$ cat src/rtl/datapath_writeback.sv
// rtl/datapath_writeback.sv - writeback stage with 8x16 register file and retire counter
//
// Purpose: aligns validity with the EX/WB pipeline register, decodes the
// instruction in EX_WB to pick a destination and write value, updates the
// register file, serves two bypassed read ports and counts retirements.
//
// Ports:
//   clk            in   system clock, rising edge
//   reset          in   asynchronous, active-high reset
//   EX_WB          in   {PC, data1, data2, ALUout, instr} bundle from execute
//   ex_valid       in   valid for the bundle being registered into EX_WB
//   i_ldst_rddata  in   load data from data memory (valid during WB of ld)
//   rd_addr1/2     in   decode-stage read addresses
//   rd_data1/2     out  read data with write-through bypass
//   dataw          out  value written this cycle
//   regw           out  destination register written this cycle
//   wb_en          out  a register write happens this cycle
//   retired        out  count of valid instructions completed (wraps)

module datapath_writeback #(
  parameter int EX_WB_WIDTH = 80
) (
  input  logic                   clk,
  input  logic                   reset,
  input  logic [EX_WB_WIDTH-1:0] EX_WB,
  input  logic                   ex_valid,
  input  logic [15:0]            i_ldst_rddata,
  input  logic [2:0]             rd_addr1,
  input  logic [2:0]             rd_addr2,
  output logic [15:0]            rd_data1,
  output logic [15:0]            rd_data2,
  output logic [15:0]            dataw,
  output logic [2:0]             regw,
  output logic                   wb_en,
  output logic [15:0]            retired
);

  localparam logic [4:0] OP_MV    = 5'b00000;
  localparam logic [4:0] OP_ADD   = 5'b00001;
  localparam logic [4:0] OP_SUB   = 5'b00010;
  localparam logic [4:0] OP_LD    = 5'b00100;
  localparam logic [4:0] OP_CALLR = 5'b01100;
  localparam logic [4:0] OP_MVI   = 5'b10000;
  localparam logic [4:0] OP_ADDI  = 5'b10001;
  localparam logic [4:0] OP_SUBI  = 5'b10010;
  localparam logic [4:0] OP_MVHI  = 5'b10110;
  localparam logic [4:0] OP_CALL  = 5'b11100;

  logic        wb_valid_q;
  logic [15:0] retired_q, retired_d;
  logic [15:0] rf_q [8];

  logic [15:0] pc_f, alu_f, instr_f;
  logic [4:0]  opcode;
  logic [2:0]  rx;
  logic        wr_alu, wr_ld, wr_call;

  assign pc_f    = EX_WB[79:64];
  assign alu_f   = EX_WB[31:16];
  assign instr_f = EX_WB[15:0];
  assign opcode  = instr_f[4:0];
  assign rx      = instr_f[7:5];

  // data1/data2 and the upper instruction byte are carried for other
  // stages; writeback has no use for them.
  logic unused_fields;
  assign unused_fields = ^{EX_WB[63:32], instr_f[15:8]};

  always_comb begin
    wr_alu  = 1'b0;
    wr_ld   = 1'b0;
    wr_call = 1'b0;
    unique case (opcode)
      OP_MV, OP_ADD, OP_SUB, OP_MVI, OP_ADDI, OP_SUBI, OP_MVHI: wr_alu = 1'b1;
      OP_LD:                                                   wr_ld = 1'b1;
      OP_CALL, OP_CALLR:                                       wr_call = 1'b1;
      default: ;
    endcase
  end

  // Calls always link into R7 regardless of the Rx field.
  always_comb begin
    wb_en = wb_valid_q & (wr_alu | wr_ld | wr_call);
    regw  = wr_call ? 3'd7 : rx;
    if (wr_call)    dataw = pc_f;
    else if (wr_ld) dataw = i_ldst_rddata;
    else            dataw = alu_f;
  end

  // Write-through bypass so decode sees the value being written this cycle.
  always_comb begin
    rd_data1 = (wb_en && rd_addr1 == regw) ? dataw : rf_q[rd_addr1];
    rd_data2 = (wb_en && rd_addr2 == regw) ? dataw : rf_q[rd_addr2];
  end

  assign retired_d = wb_valid_q ? retired_q + 16'd1 : retired_q;
  assign retired   = retired_q;

  always_ff @(posedge clk or posedge reset) begin
    if (reset) begin
      wb_valid_q <= 1'b0;
      retired_q  <= 16'h0000;
      for (int i = 0; i < 8; i++) rf_q[i] <= 16'h0000;
    end else begin
      wb_valid_q <= ex_valid;
      retired_q  <= retired_d;
      if (wb_en) rf_q[regw] <= dataw;
    end
  end

endmodule

$ cat config.mk
export PLATFORM = asap7
export DESIGN_NAME = datapath_writeback
export DESIGN_NICKNAME = d
export VERILOG_FILES = /design/src/rtl/datapath_writeback.sv
export SDC_FILE = /design/constraint.sdc
export NUM_CORES = 1
export LEC_CHECK = 0
export BUFFER_PORTS_ARGS = -buffer_cell BUFx4_ASAP7_75t_R
export CAP_MARGIN = 30
export CELL_PAD_IN_SITES_DETAIL_PLACEMENT = 1
export CELL_PAD_IN_SITES_GLOBAL_PLACEMENT = 1
export CORE_ASPECT_RATIO = 1.4
export CORE_UTILIZATION = 50
export CORNER = WC
export DETAILED_ROUTE_END_ITERATION = 8
export PLACE_DENSITY_LB_ADDON = 0.1
export SYNTH_ARGS = -nofsm -noshare
export SYNTH_HDL_FRONTEND = slang
export SYNTH_SLANG_ARGS = --single-unit
$ cat constraint.sdc
# times in ps, capacitances in fF
create_clock -name clk -period 1506 [get_ports clk]
set_input_delay 75.3 -clock clk [delete_from_list [all_inputs] [get_ports clk]]
set_output_delay 75.3 -clock clk [all_outputs]
set_load 10 [all_outputs]
After elaboration in Yosys (flattened, before gate mapping)
Index checks and enable logic that the tools add are counted.

Input bits: 105. Output and inout bits: 68. Flip-flop bits (word level): 145. Logic and storage cells: 55.

Equality and inequality tests: 11. Magnitude comparators: 4. Reduce and logical (&&, ||, !) cells: 6. Bitwise logic cells: 6. Add/subtract/negate cells: 1. Muxes and demuxes: 17.

Operators by type and width (number): two-way mux 16 bit (9); bitwise mux 128 bit (1); binary-select mux 16 bit (select 3 bit) (2); demux 16 bit (select 3 bit) (1); == test 5 bit (second input constant) (5); adder 16 x 1 -> 16 bit (second input constant) (1); >= comparator 4 bit (second input constant) (3); inverter 3 -> 4 bit (3); OR reduction 7 bit (1); == test 3 bit (2); == test 5 x 1 -> 1 bit (second input constant) (1); == test 5 x 2 -> 1 bit (second input constant) (1); == test 5 x 3 -> 1 bit (second input constant) (1); == test 5 x 4 -> 1 bit (second input constant) (1); zero test 5 bit (1); < comparator 4 x 1 -> 1 bit (second input constant) (1); logical AND 1 bit (3); two-way mux 1 bit (3); two-way mux 3 bit (1); OR 1 bit (2); OR reduction 2 bit (1); bitwise AND 1 bit (1).

Logic depth before layout (Yosys ltp)
Gate-level depths: netlist of the first run.

Word-level depth: 10. Depth in mapped cells: 10. Gate-level depth less buffers: 6.

Least setup slack after synthesis of the first run
No wires, ideal clock.

Path kind: input port to output port. From: in EX_WB[2]. To: out rd_data1[10]. Data required time: 1430.7 ps. Arrival time: 495.5 ps. Path buffers: 5. Stages on the path: 10. Path slack: 935.2 ps. Cell sequence: BUFx4f -> AND2x2 -> BUFx6f -> AO21x1 -> BUFx3 -> XNOR2x2 -> AND4x1 -> BUFx3 -> BUFx6f -> OAI21x1.

Elaborated cells between the ends (all ways): 24. Classes of those cells: eq/ne: 10; mux: 7; bitwise: 3; reduce/logical: 4.

RTL lines: start, declared (line 25) `input logic [EX_WB_WIDTH-1:0] EX_WB,`; == test 5 bit or == test 5 x 4 -> 1 bit (tied branches) (line 73) `unique case (opcode)`; OR reduction 2 bit * (line 73); two-way mux 1 bit * (line 73); two-way mux 3 bit * (line 84) `regw = wr_call ? 3'd7 : rx;`; named net regw[0] (line 33) `output logic [2:0] regw,`; == test 3 bit * (line 92) `rd_data1 = (wb_en && rd_addr1 == regw) ? dataw : rf_q[rd_addr1];`; logical AND 1 bit * (line 92); two-way mux 16 bit * (line 92); end, declared (line 30) `output logic [15:0] rd_data1,`.

Mark *: on every way through the listed nets, which the timed path passes. The rest lies on a longest branch.

Final worst setup path of the first run
From: reg wb_valid_q. To: out rd_data2[0].

Longest elaborated chain between the ends: 3.

Ends and longest elaborated chain: start, declared (line 49) `logic wb_valid_q;`; start signal, assigned (line 105) `wb_valid_q <= ex_valid;`; bitwise AND 1 bit (line 83) `wb_en = wb_valid_q & (wr_alu | wr_ld | wr_call);`; logical AND 1 bit (line 93) `rd_data2 = (wb_en && rd_addr2 == regw) ? dataw : rf_q[rd_addr2];`; two-way mux 16 bit (line 93); end, declared (line 31) `output logic [15:0] rd_data2,`.

Every way passes these cells.

==> results of run 1 <==
power breakdown:
part	leakage, nW	internal [W]	switching [W]	total [W]
Clock	95.5	0.0000449	0.0000386	0.0000836
Sequential	355	0.000118	0.0000218	0.000140
Combinational	1230	0.0000761	0.0000872	0.000164
synthesized netlist by cell type:
cell	count
NAND2x1	182
OR3x1	104
BUFx2	84
XOR2x2	3
AOI211x1	1
AOI21x1	16
AND3x1	33
BUFx4f	4
NAND2x2	2
BUFx6f	5
OA22x2	1
NOR2x1	4
OR5x1	33
NOR3x1	1
INVx3	1
AND2x4	1
INVx1	145
BUFx3	16
OR2x2	7
AO31x2	32
AND4x1	2
TIEHIx1	1
AND2x2	6
XNOR2x1	2
AO211x2	1
AO21x2	1
OA21x2	84
OA211x2	128
OA33x2	1
OR4x1	17
OAI21x1	69
INVx2	8
XNOR2x2	18
AO32x1	1
AO21x1	69
NOR2x2	3
DFFASRHQNx1	145
state kept, by name (all words and copies together), names as in the netlist:
| signal | count |
|---|---|
| rf_q | 128 |
| retired | 16 |
| wb_valid_q | 1 |
metal layers:
| layer | part of all wire | vias up | wire length [µm] |
|---|---|---|---|
| M7 | 0 | - | 0 |
| M6 | 0.0013 | 0 | 6 |
| M5 | 0.018 | 3 | 82 |
| M4 | 0.12 | 101 | 543 |
| M3 | 0.54 | 923 | 2470 |
| M2 | 0.32 | 7362 | 1490 |
| M1 | - | 4551 | - |
cell type report:
type                    count  area (µm²)
inverters                 154        6.93
clock buffers              21        3.92
fillers                  2356         132
multi-input cells         822        87.8
tie cells                 145        6.34
flip-flops and latches    145        55.0
repair buffers            152        15.0
well taps                 154        4.49
clock inverters            11       0.962
per-stage QoR:
| stage | hold slack [ps] | instances | power [W] | utilization | setup WS [ps] |
|---|---|---|---|---|---|
| 2_1_floorplan | 56.4 | 1375 | 0.000276 | - | 738 |
| 3_3_place_gp | 92.1 | 1569 | 0.000303 | 0.562 | 704 |
| 3_5_place_dp | 93.2 | 1569 | 0.000305 | 0.562 | 706 |
| 4_1_cts | 4.16 | 1603 | 0.000388 | 0.578 | 658 |
| 5_1_grt | 5.19 | 1604 | 0.000399 | 0.578 | 635 |
| 6_report | 14.1 | 1604 | 0.000388 | 0.578 | 659 |
kinds of logic (layout without fill, tap and decap cells):
logic type / count (synthesis) / after routing
other: 1 / 145
buffers and inverters: 263 / 338
DFF: 145 / 145
and+or+nand+nor: 395 / 395
AOI/OAI and AO/OA: 404 / 404
xor gates and xnor gates: 23 / 23
critical path, cell delays in order, from the launching register on:
cell and delay (ps):
DFFASRHQNx1 129, OR2x2 57, OA33x2 66, AND2x4 60, INVx3 29, AND4x1 106
BUFx2 93, OAI21x1 30, BUFx4 61
how the worst max path moves through the flow:
stage | endpoint | slack [ps] | cells after the start
global route | rd_data2[0] | 635 | 8
finish | rd_data2[0] | 659 | 8
floorplan | retired[0] | 738 | 1
global placement | rf_q[63] | 704 | 7
detailed placement | rf_q[48] | 706 | 7
CTS | rd_data2[0] | 658 | 8
==> key figures, run 1 <==
Layout
  – Layout area overhead: 13.9%
  – Most frequent cells in the layout: NAND2x1, DFFASRHQNx1, TIEHIx1
  – Final antenna diode count: 0
  – Commonest non-fill, non-tap cell in the layout: NAND2x1
  – Share of cells above drive strength 1: 0.333
  – Final net count: 1,542
  – Design area: 180 µm²

Synthesis
  – Sequential area share after synthesis: 0.347
  – Post-synth top area share: 0.347
  – Cells after Synth: 1,231
  – Yosys synthesis warning count: 1
  – Simple-gate area share of the yosys netlist: 0.229
  – Xor and xnor fraction of the mapped netlist area: 0.0235
  – Post-synthesis compound-gate area fraction: 0.302
  – Flops & latches, synth: 145
  – Largest family of logic cells by synthesized area: compound AO/OA/AOI/OAI gates
  – Mapped cell area: 158 µm²
  – Dominant cell type by area after synthesis: DFFASRHQNx1
  – Synth top area cells: DFFASRHQNx1, NAND2x1, OA211x2
  – Synth unique cells: 37
  – Adder-cell share of the synthesized area: 0
  – Mapped Avg Cell Area: 0.129 µm²

Setup path
  – Crit path DAT: 772 ps
  – CP startpoint kind: register
  – Critical Path Sink Type: output port
  – Crit-path max FO: 33
  – Setup crit start: wb_valid_q
  – WP data required: 1431 ps
  – Crit Path Category: register to output port
  – Setup slack, reg-to-reg: 779 ps
  – R2R depth: 6
  – Worst r2r dst: rf_q[63]
  – RR Startpoint: wb_valid_q

Job
  – Max_cap viols: 0

Drt
  – First-pass DRT Iterations: 4
  – DRC: 0
  – Vias: 12,900
  – Initial DRC count: 261
  – WL/cell: 2.86 µm
  – Via density: 8.07
  – Total wire length: 4590 µm
  – ANT nets after route: 0

Die
  – Die H: 23.1 µm
  – Initial core utilization: 0.507
  – Number of placement rows: 77
  – Die W: 17.0 µm
  – Top Ports: 173
  – Core area: 312 µm²
  – Die ar.: 393 µm²

Global route
  – Gr busiest metal: M3
  – M2 GRT Util: 0.307
  – Number of global-route vias before repair: 11,600
  – First-pass GRT wire length: 6810 µm
  – GRT overflow: 0
  – GRT M3 Usage: 0.314
  – Largest net degree at the start of global routing: 78
  – M4 GRT Util: 0.0431
  – Gr usage total: 0.142

Outcome
  – Status: finished clean

Min path
  – Hold EP: wb_valid_q
  – Critical hold path startpoint: ex_valid
  – Worst hold-check path type: input port to register
  – Min-Delay Path Depth: 3

Timing
  – Slew @ Worst Pin: 297 ps
  – Worst rel slew slack: 0.0731
  – Final setup fails: 0
  – Period Utilization, post-route: 0.563
  – Final TNS setup: 0 ps
  – RSZ-0062 raised after global routing: false
  – Max Slew Vio Count: 0
  – Min Clock Period, post-route: 847 ps
  – Worst clock skew: 7.49 ps
  – Fin. Hold Viols: 0
  – Fmax: 1.18 GHz

Placement
  – GPL Wtd Cong: 0.573
  – Port Buf Inserts: 132
  – Placed cell area: 175 µm²
  – DP HPWL: 3030 µm

Clock network
  – CTS root buffer: BUFx4
  – Post-CTS Setup Bufs: 0
  – Cts hold-fix bufs: 2
  – CTS tree: done
  – Clk sinks: 145
  – PostCTS Resize Cnt: 0
  – H-tree depth: 4
  – Clk Latency, worst-skew pair: 129 ps
  – CTS max path bufs: 2
  – Clk pin slew, worst setup/hold paths: 23 ps
  – CTS Buf Count: 17

Power
  – Leak: 1680 nW
  – Worst vdd ir: 0.829 mV
  – Pwr/cell area: 2150 nW/µm²
Power figures use the tool's default switching activity.
==> run 2: changes to the inputs <==
ABC_AREA = 1   (was not set)
CORE_UTILIZATION = 43   (was 50)
clock period = 700 ps   (was 1506 ps; I/O delays follow)
==> run 2 against run 1 <==
  * Routed wire length grew 2.7%
  * Synthesized area up 13%
  * Final area increased by 13%
  * Worst hold slack got worse by 8.0 ps
  * Cell count grew 4.8%
  * Critical path depth fell by 2
  * Sequential share of layout area down 3.6 points
  * Clock power grew to 2.9 times the previous value
  * Via count fell by 1.8%
  * First-iteration DRC count is 15% lower
  * Non-clock buffer count increased by 43
  * Clock skew rose by 6.2 ps
  * Largest cell class unchanged
  * Largest power group unchanged
==> key figures, run 2 <==
Placement
  – GPL Wtd Cong: 0.564 (was 0.573)
  – DP HPWL: 3280 µm (was 3030 µm)
  – Port Buf Inserts: 132 (unchanged)
  – Pre-CTS setup slack: 110 ps (was 706 ps)

Timing
  – Slew @ Worst Pin: 231 ps (was 297 ps)
  – Worst rel slew slack: 0.279 (was 0.0731)
  – RSZ-0062 raised after global routing: false (unchanged)
  – Min Clock Period, post-route: 656 ps
  – Period Utilization, post-route: 0.938
  – Fin. Hold Viols: 0 (unchanged)
  – Final setup fails: 0 (unchanged)
  – Max Slew Vio Count: 0 (unchanged)
  – Hold WS: 6.13 ps (was 14.1 ps)
  – Worst clock skew: 13.7 ps (was 7.49 ps)
  – Fmax: 1.52 GHz
  – Final worst slack: 43.7 ps (was 659 ps)
  – Final TNS setup: 0 ps (unchanged)

Setup path
  – WP data required: 665 ps (was 1431 ps)
  – Crit path DAT: 621 ps (was 772 ps)
  – CP top delay family: buffers and inverters (was simple AND/OR/NAND/NOR gates)
  – CP startpoint kind: register (unchanged)
  – WP buf/inv: 3 (unchanged)
  – Critical Path Sink Type: output port (unchanged)
  – Crit Path Category: register to output port (unchanged)
  – Crit-path max FO: 32 (was 33)
  – CP most frequent cell: OAI21x1
  – Critical path, cell by cell: INVx1, OAI21x1, BUFx3, OAI21x1, OAI21x1, BUFx4 (was OR2x2, OA33x2, AND2x4, INVx3, AND4x1, BUFx2, OAI21x1, BUFx4)
  – CP max stage cell: DFFASRHQNx1 (unchanged)
  – Critical path's largest stage delay: 110 ps (was 129 ps)

Layout
  – Top reg by flops: rf_q (unchanged)
  – Most frequent cells in the layout: AO21x1, AOI21x1, NAND2x1 (was NAND2x1, DFFASRHQNx1, TIEHIx1)
  – Final antenna diode count: 0 (unchanged)
  – Layout area overhead: 14.6% (was 13.9%)
  – Final Util: 0.502 (was 0.578)
  – Final net count: 1,597 (was 1,542)
  – Commonest non-fill, non-tap cell in the layout: AO21x1 (was NAND2x1)
  – Share of cells above drive strength 1: 0.233 (was 0.333)
  – Fill cells: 2,687 (was 2,356)
  – Number of flip-flops under the largest register name: 128 (unchanged)

Clock network
  – Clk pin slew, worst setup/hold paths: 21 ps (was 23 ps)
  – Clk sinks: 145 (unchanged)
  – H-tree depth: 4 (unchanged)
  – CTS tree: done (unchanged)
  – CTS root buffer: BUFx8 (was BUFx4)
  – CTS Buf Count: 17 (unchanged)
  – Clk Latency, worst-skew pair: 120 ps (was 129 ps)
  – CTS max path bufs: 2 (unchanged)
  – Post-CTS Setup Bufs: 0 (unchanged)

Global route
  – Gr usage total: 0.117 (was 0.142)
  – GRT overflow: 0 (unchanged)
  – Number of global-route vias before repair: 12,200 (was 11,600)
  – First-pass GRT wire length: 7190 µm (was 6810 µm)
  – Largest net degree at the start of global routing: 66 (was 78)

Min path
  – Worst hold-check path type: input port to register (unchanged)

Synthesis
  – Simple-gate area share of the yosys netlist: 0.271 (was 0.229)
  – Top FF cell, synth: DFFASRHQNx1 (unchanged)
  – Post-synth top area share: 0.308 (was 0.347)
  – Synth top area cells: DFFASRHQNx1, AO21x1, AOI21x1 (was DFFASRHQNx1, NAND2x1, OA211x2)
  – Largest family of logic cells by synthesized area: compound AO/OA/AOI/OAI gates (unchanged)
  – Xor and xnor fraction of the mapped netlist area: 0.0153 (was 0.0235)
  – Synth unique cells: 29 (was 37)
  – Adder-cell share of the synthesized area: 0 (unchanged)
  – Mapped cell area: 179 µm² (was 158 µm²)
  – Flops & latches, synth: 145 (unchanged)
  – Cells after Synth: 1,261 (was 1,231)
  – Mapped Avg Cell Area: 0.142 µm² (was 0.129 µm²)
  – Yosys synthesis warning count: 1 (unchanged)
  – Dominant cell type by area after synthesis: DFFASRHQNx1 (unchanged)
  – Post-synthesis compound-gate area fraction: 0.322 (was 0.302)
  – Asr flop ratio synth: 1.00 (unchanged)
  – Most frequent cell after synthesis: AO21x1 (was NAND2x1)
  – Top cells by count, synth: AO21x1, AOI21x1, NAND2x1 (was NAND2x1, DFFASRHQNx1, INVx1)
  – Sequential area share after synthesis: 0.308 (was 0.347)

Die
  – Die H: 26.1 µm (was 23.1 µm)
  – Die W: 19.2 µm (was 17.0 µm)
  – Initial core utilization: 0.438 (was 0.507)
  – Top Ports: 173 (unchanged)
  – Die ar.: 502 µm² (was 393 µm²)
  – Number of placement rows: 88 (was 77)
  – Core area: 408 µm² (was 312 µm²)

Power
  – Leak: 1780 nW (was 1680 nW)
  – Pwr/cell area: 4470 nW/µm² (was 2150 nW/µm²)
  – Worst vdd ir: 1.84 mV (was 0.829 mV)

Drt
  – Vias: 12,700 (was 12,900)
  – Total wire length: 4720 µm (was 4590 µm)
  – First-pass DRT Iterations: 4 (unchanged)
  – ANT nets after route: 0 (unchanged)
  – Initial DRC count: 223 (was 261)
  – Via density: 7.56 (was 8.07)
  – DRC: 0 (unchanged)
  – WL/cell: 2.81 µm (was 2.86 µm)

Job
  – Max_cap viols: 0 (unchanged)

Outcome
  – Status: finished clean (unchanged)
-- run 2: cell types whose count changed after synthesis, sizes merged, moves of 84 or more --
cell   change
OA211    -128
AO21     +188
NAND3    +135
INV      -101
AOI21    +153
OR3      -104
OA21      -84
-- run 2: cell type report --
type	count	area [µm²]	share of cell area
tie	145	6.34	0.0310
inverter	53	2.89	0.0141
tap	176	5.13	0.0251
clock inverter	12	1.60	0.00784
timing repair buffer	195	19.3	0.0942
multi-input combinational	935	109	0.531
sequential	145	55.0	0.269
clock buffer	20	5.86	0.0286
-- run 2: cell families after synthesis --
family | count (synthesis)
xor gates and xnor gates | 17
DFF | 145
and+or+nand+nor | 361
buffers and inverters | 180
other | 1
AOI/OAI and AO/OA | 557
-- run 2: stage by stage --
step | instances | power, W | instance area [µm²]
5_1_grt | 1681 | 0.000945 | 205
4_1_cts | 1681 | 0.000919 | 205
2_1_floorplan | 1405 | 0.000607 | 185
6_report | 1681 | 0.000914 | 205
3_3_place_gp | 1643 | 0.000669 | 197
3_5_place_dp | 1643 | 0.000675 | 197
-- run 2: power breakdown --
part / switching (W) / total [W] / internal, W
Sequential: 0.0000557 / 0.000313 / 0.000257
Combinational: 0.000218 / 0.000357 / 0.000137
Clock: 0.0000953 / 0.000244 / 0.000148
Total: 0.000369 / 0.000914 / 0.000543
-- run 2: worst register-to-register path, delay by kind of cell, from the launching register on --
family	cells	stage delay (ps)
flip-flops	1	110
AO/OA/AOI/OAI	1	65
AND/OR/NAND/NOR	3	149
buffers and inverters	2	145
-- run 2: per-layer routing --
layer | share of wire | up-vias | global-route usage | routed length (µm)
M3 | 0.53 | 661 | 0.255 | 2510
M1 | - | 4599 | - | -
M6 | 0 | 0 | 0 | 0
M7 | 0 | - | 0 | 0
M5 | 0.014 | 0 | 0.0195 | 67
M4 | 0.084 | 68 | 0.0301 | 397
M2 | 0.37 | 7381 | 0.263 | 1750
-- run 2: path summary, 6_finish.rpt --
path                                   from           to  slack [ps]  cells past startpoint
worst max-delay path             wb_valid_q  rd_data2[4]          44                      6
min in group asynchronous             reset     rf_q[52]          21                      4
worst max register to register   wb_valid_q     rf_q[53]         189                      6
worst min register to register  retired[14]  retired[14]          87                      1
max in group asynchronous             reset     rf_q[35]         487                      5
worst min-delay path               ex_valid   wb_valid_q           6                      4
-- run 2: what timing repair did --
action	4_1_cts	5_1_grt
endpoints found under the hold margin	65	0
resized for setup	0	0
hold buffers	6	0
==> run 3: changes to the inputs <==
ABC_AREA = not set   (was 1)
CORE_UTILIZATION = 42   (was 43)
==> run 3 against run 2 <==
  * Sequential share of layout area increased by 2.6 points
  * Largest cell class unchanged
  * Cell count down 2.7%
  * Non-clock buffer count down 25
  * Routed wire length grew 1.4%
  * Register-to-register slack worse by 19 ps
  * Critical endpoint is now rd_data2[7]
  * Clock skew decreased by 0.68 ps
  * Setup slack got worse by 12 ps
  * Global-route usage is 0.81 points higher
  * Clock power is essentially flat
  * Sequential power fell by 4%
  * Die area fell by 8.4%
  * Critical path type unchanged
==> key figures, run 3 (synthesis gave the netlist of run 1 again) <==
Layout
  – Multi-input gate area: 87.8 µm² (was 109 µm²)
  – Layout Cells excl Fill: 1,636 (was 1,681)
  – Share of cells above drive strength 1: 0.342 (was 0.233)
  – Storage cell area: 55.0 µm² (unchanged)
  – Commonest non-fill, non-tap cell in the layout: NAND2x1 (was AO21x1)
  – Top reg by flops: rf_q (unchanged)
  – Final net count: 1,560 (was 1,597)
  – Fill cells: 2,567 (was 2,687)
  – Layout area overhead: 17.7% (was 14.6%)
  – Final antenna diode count: 0 (unchanged)
  – Most frequent cells in the layout: NAND2x1, DFFASRHQNx1, TIEHIx1 (was AO21x1, AOI21x1, NAND2x1)
  – Number of flip-flops under the largest register name: 128 (unchanged)

Drt
  – DRT M2 WL: 1780 µm (was 1750 µm)
  – WL/cell: 2.92 µm (was 2.81 µm)
  – Total wire length: 4780 µm (was 4720 µm)
  – ANT nets after route: 0 (unchanged)
  – First-pass DRT Iterations: 4 (unchanged)
  – Initial DRC count: 379 (was 223)
  – Vias: 12,800 (was 12,700)
  – Via density: 7.83 (was 7.56)
  – DRC: 0 (unchanged)
  – M4 wire length: 470 µm (was 397 µm)
  – M3 WL post-DR: 2460 µm (was 2510 µm)

Timing
  – Min Clock Period, post-route: 668 ps (was 656 ps)
  – Final setup fails: 0 (unchanged)
  – Fin. Hold Viols: 0 (unchanged)
  – Worst rel slew slack: 0.110 (was 0.279)
  – Worst clock skew: 13.1 ps (was 13.7 ps)
  – Slew @ Worst Pin: 285 ps (was 231 ps)
  – Max Slew Vio Count: 0 (unchanged)
  – RSZ-0062 raised after global routing: false (unchanged)
  – Period Utilization, post-route: 0.955 (was 0.938)
  – Fmax: 1.50 GHz (was 1.52 GHz)
  – Hold WS: 0.527 ps (was 6.13 ps)
  – Final TNS setup: 0 ps (unchanged)

Clock network
  – CTS Buf Count: 17 (unchanged)
  – H-tree depth: 4 (unchanged)
  – CTS tree: done (unchanged)
  – Clk pin slew, worst setup/hold paths: 22 ps (was 21 ps)
  – CTS root buffer: BUFx8 (unchanged)
  – CTS max path bufs: 2 (unchanged)
  – Clk sinks: 145 (unchanged)
  – Clk Latency, worst-skew pair: 119 ps (was 120 ps)

Power
  – Tot Pwr: 0.000901 W (was 0.000914 W)
  – Worst vdd ir: 2.46 mV (was 1.84 mV)
  – Pwr/cell area: 4830 nW/µm² (was 4470 nW/µm²)
  – Leak: 1780 nW (about the same)

Placement
  – GPL Wtd Cong: 0.589 (was 0.564)
  – DP Cell Count: 1,599 (was 1,643)
  – DP HPWL: 3230 µm (was 3280 µm)
  – Port Buf Inserts: 132 (unchanged)

Setup path
  – Critical path's largest stage delay: 91 ps (was 110 ps)
  – Setup slack, reg-to-reg: 171 ps (was 189 ps)
  – CP startpoint kind: register (unchanged)
  – WP data required: 665 ps (about the same)
  – Worst r2r dst: rf_q[44] (was rf_q[53])
  – R2R depth: 6 (unchanged)
  – RR Startpoint: wb_valid_q (unchanged)
  – CP max stage cell: DFFASRHQNx1 (unchanged)
  – Critical path, cell by cell: BUFx2, OA33x2, AND2x4, INVx3, AND4x2, BUFx6f, OAI21x1, BUFx4 (was INVx1, OAI21x1, BUFx3, OAI21x1, OAI21x1, BUFx4)
  – Crit path DAT: 633 ps (was 621 ps)
  – Crit Path Category: register to output port (unchanged)
  – Critical Path Sink Type: output port (unchanged)
  – Crit-path max FO: 33 (was 32)

Job
  – Max_cap viols: 0 (unchanged)

Die
  – Core area: 371 µm² (was 408 µm²)
  – Die W: 18.4 µm (was 19.2 µm)
  – Die ar.: 460 µm² (was 502 µm²)
  – Number of placement rows: 84 (was 88)
  – Initial core utilization: 0.427 (was 0.438)
  – Die H: 25.0 µm (was 26.1 µm)
  – Top Ports: 173 (unchanged)

Global route
  – Largest net degree at the start of global routing: 88 (was 66)
  – First-pass GRT wire length: 7000 µm (was 7190 µm)
  – Number of global-route vias before repair: 11,500 (was 12,200)
  – Gr usage total: 0.125 (was 0.117)
  – GRT overflow: 0 (unchanged)

Outcome
  – Status: finished clean (unchanged)

Min path
  – Worst hold-check path type: input port to asynchronous set/reset pin (was input port to register)
## run 3: worst max-delay path by stage
stage          startpoint           end  slack [ps]  cells past startpoint
6_report       wb_valid_q   rd_data2[7]          32                      8
5_1_grt        wb_valid_q  rd_data2[10]          14                      8
4_1_cts        wb_valid_q  rd_data2[10]           6                      8
3_5_place_dp     EX_WB[0]  rd_data2[10]         112                      9
3_3_place_gp     EX_WB[0]  rd_data2[10]         116                      9
2_1_floorplan  wb_valid_q  rd_data1[10]         176                      9
## run 3: repair_timing
item	4_1_cts	5_1_grt
setup endpoints to repair	0	11
gates resized for setup	0	1
hold buffers	5	0
endpoints found under the hold margin	74	0
setup buffers	0	0
## run 3: stage by stage
stage	worst slack (ps)	instance area [µm²]	utilization
2_1_floorplan	176	165	-
3_3_place_gp	116	177	0.478
3_5_place_dp	112	177	0.478
4_1_cts	6.01	186	0.502
5_1_grt	14.0	186	0.502
6_report	31.6	186	0.502
## run 3: critical path: cells and delay by family, from the launching register on
family / cells / cell delay [ps]
AOI/OAI and AO/OA: 2 / 96
DFF: 1 / 91
buffers and inverters: 4 / 181
and+or+nand+nor: 2 / 138
## run 3: cell type report
cell class	count	area share
well taps	168	0.0263
clock inverters	15	0.0183
flip-flops and latches	145	0.295
repair buffers	170	0.0899
inverters	154	0.0373
tie cells	145	0.0340
multi-input cells	822	0.471
clock buffers	17	0.0285
## run 3: routing by layer
| metal | GRT usage | part of all wire |
|---|---|---|
| M7 | 0 | 0 |
| M5 | 0.0206 | 0.015 |
| M4 | 0.0384 | 0.098 |
| M2 | 0.283 | 0.37 |
| M3 | 0.267 | 0.51 |
| M6 | 0 | 0 |
## run 3: where the power goes
group | switching [W] | leakage (nW) | total [W] | internal (W)
registers | 0.0000457 | 355 | 0.000300 | 0.000254
clock network | 0.000104 | 146 | 0.000245 | 0.000141
logic | 0.000190 | 1270 | 0.000356 | 0.000165
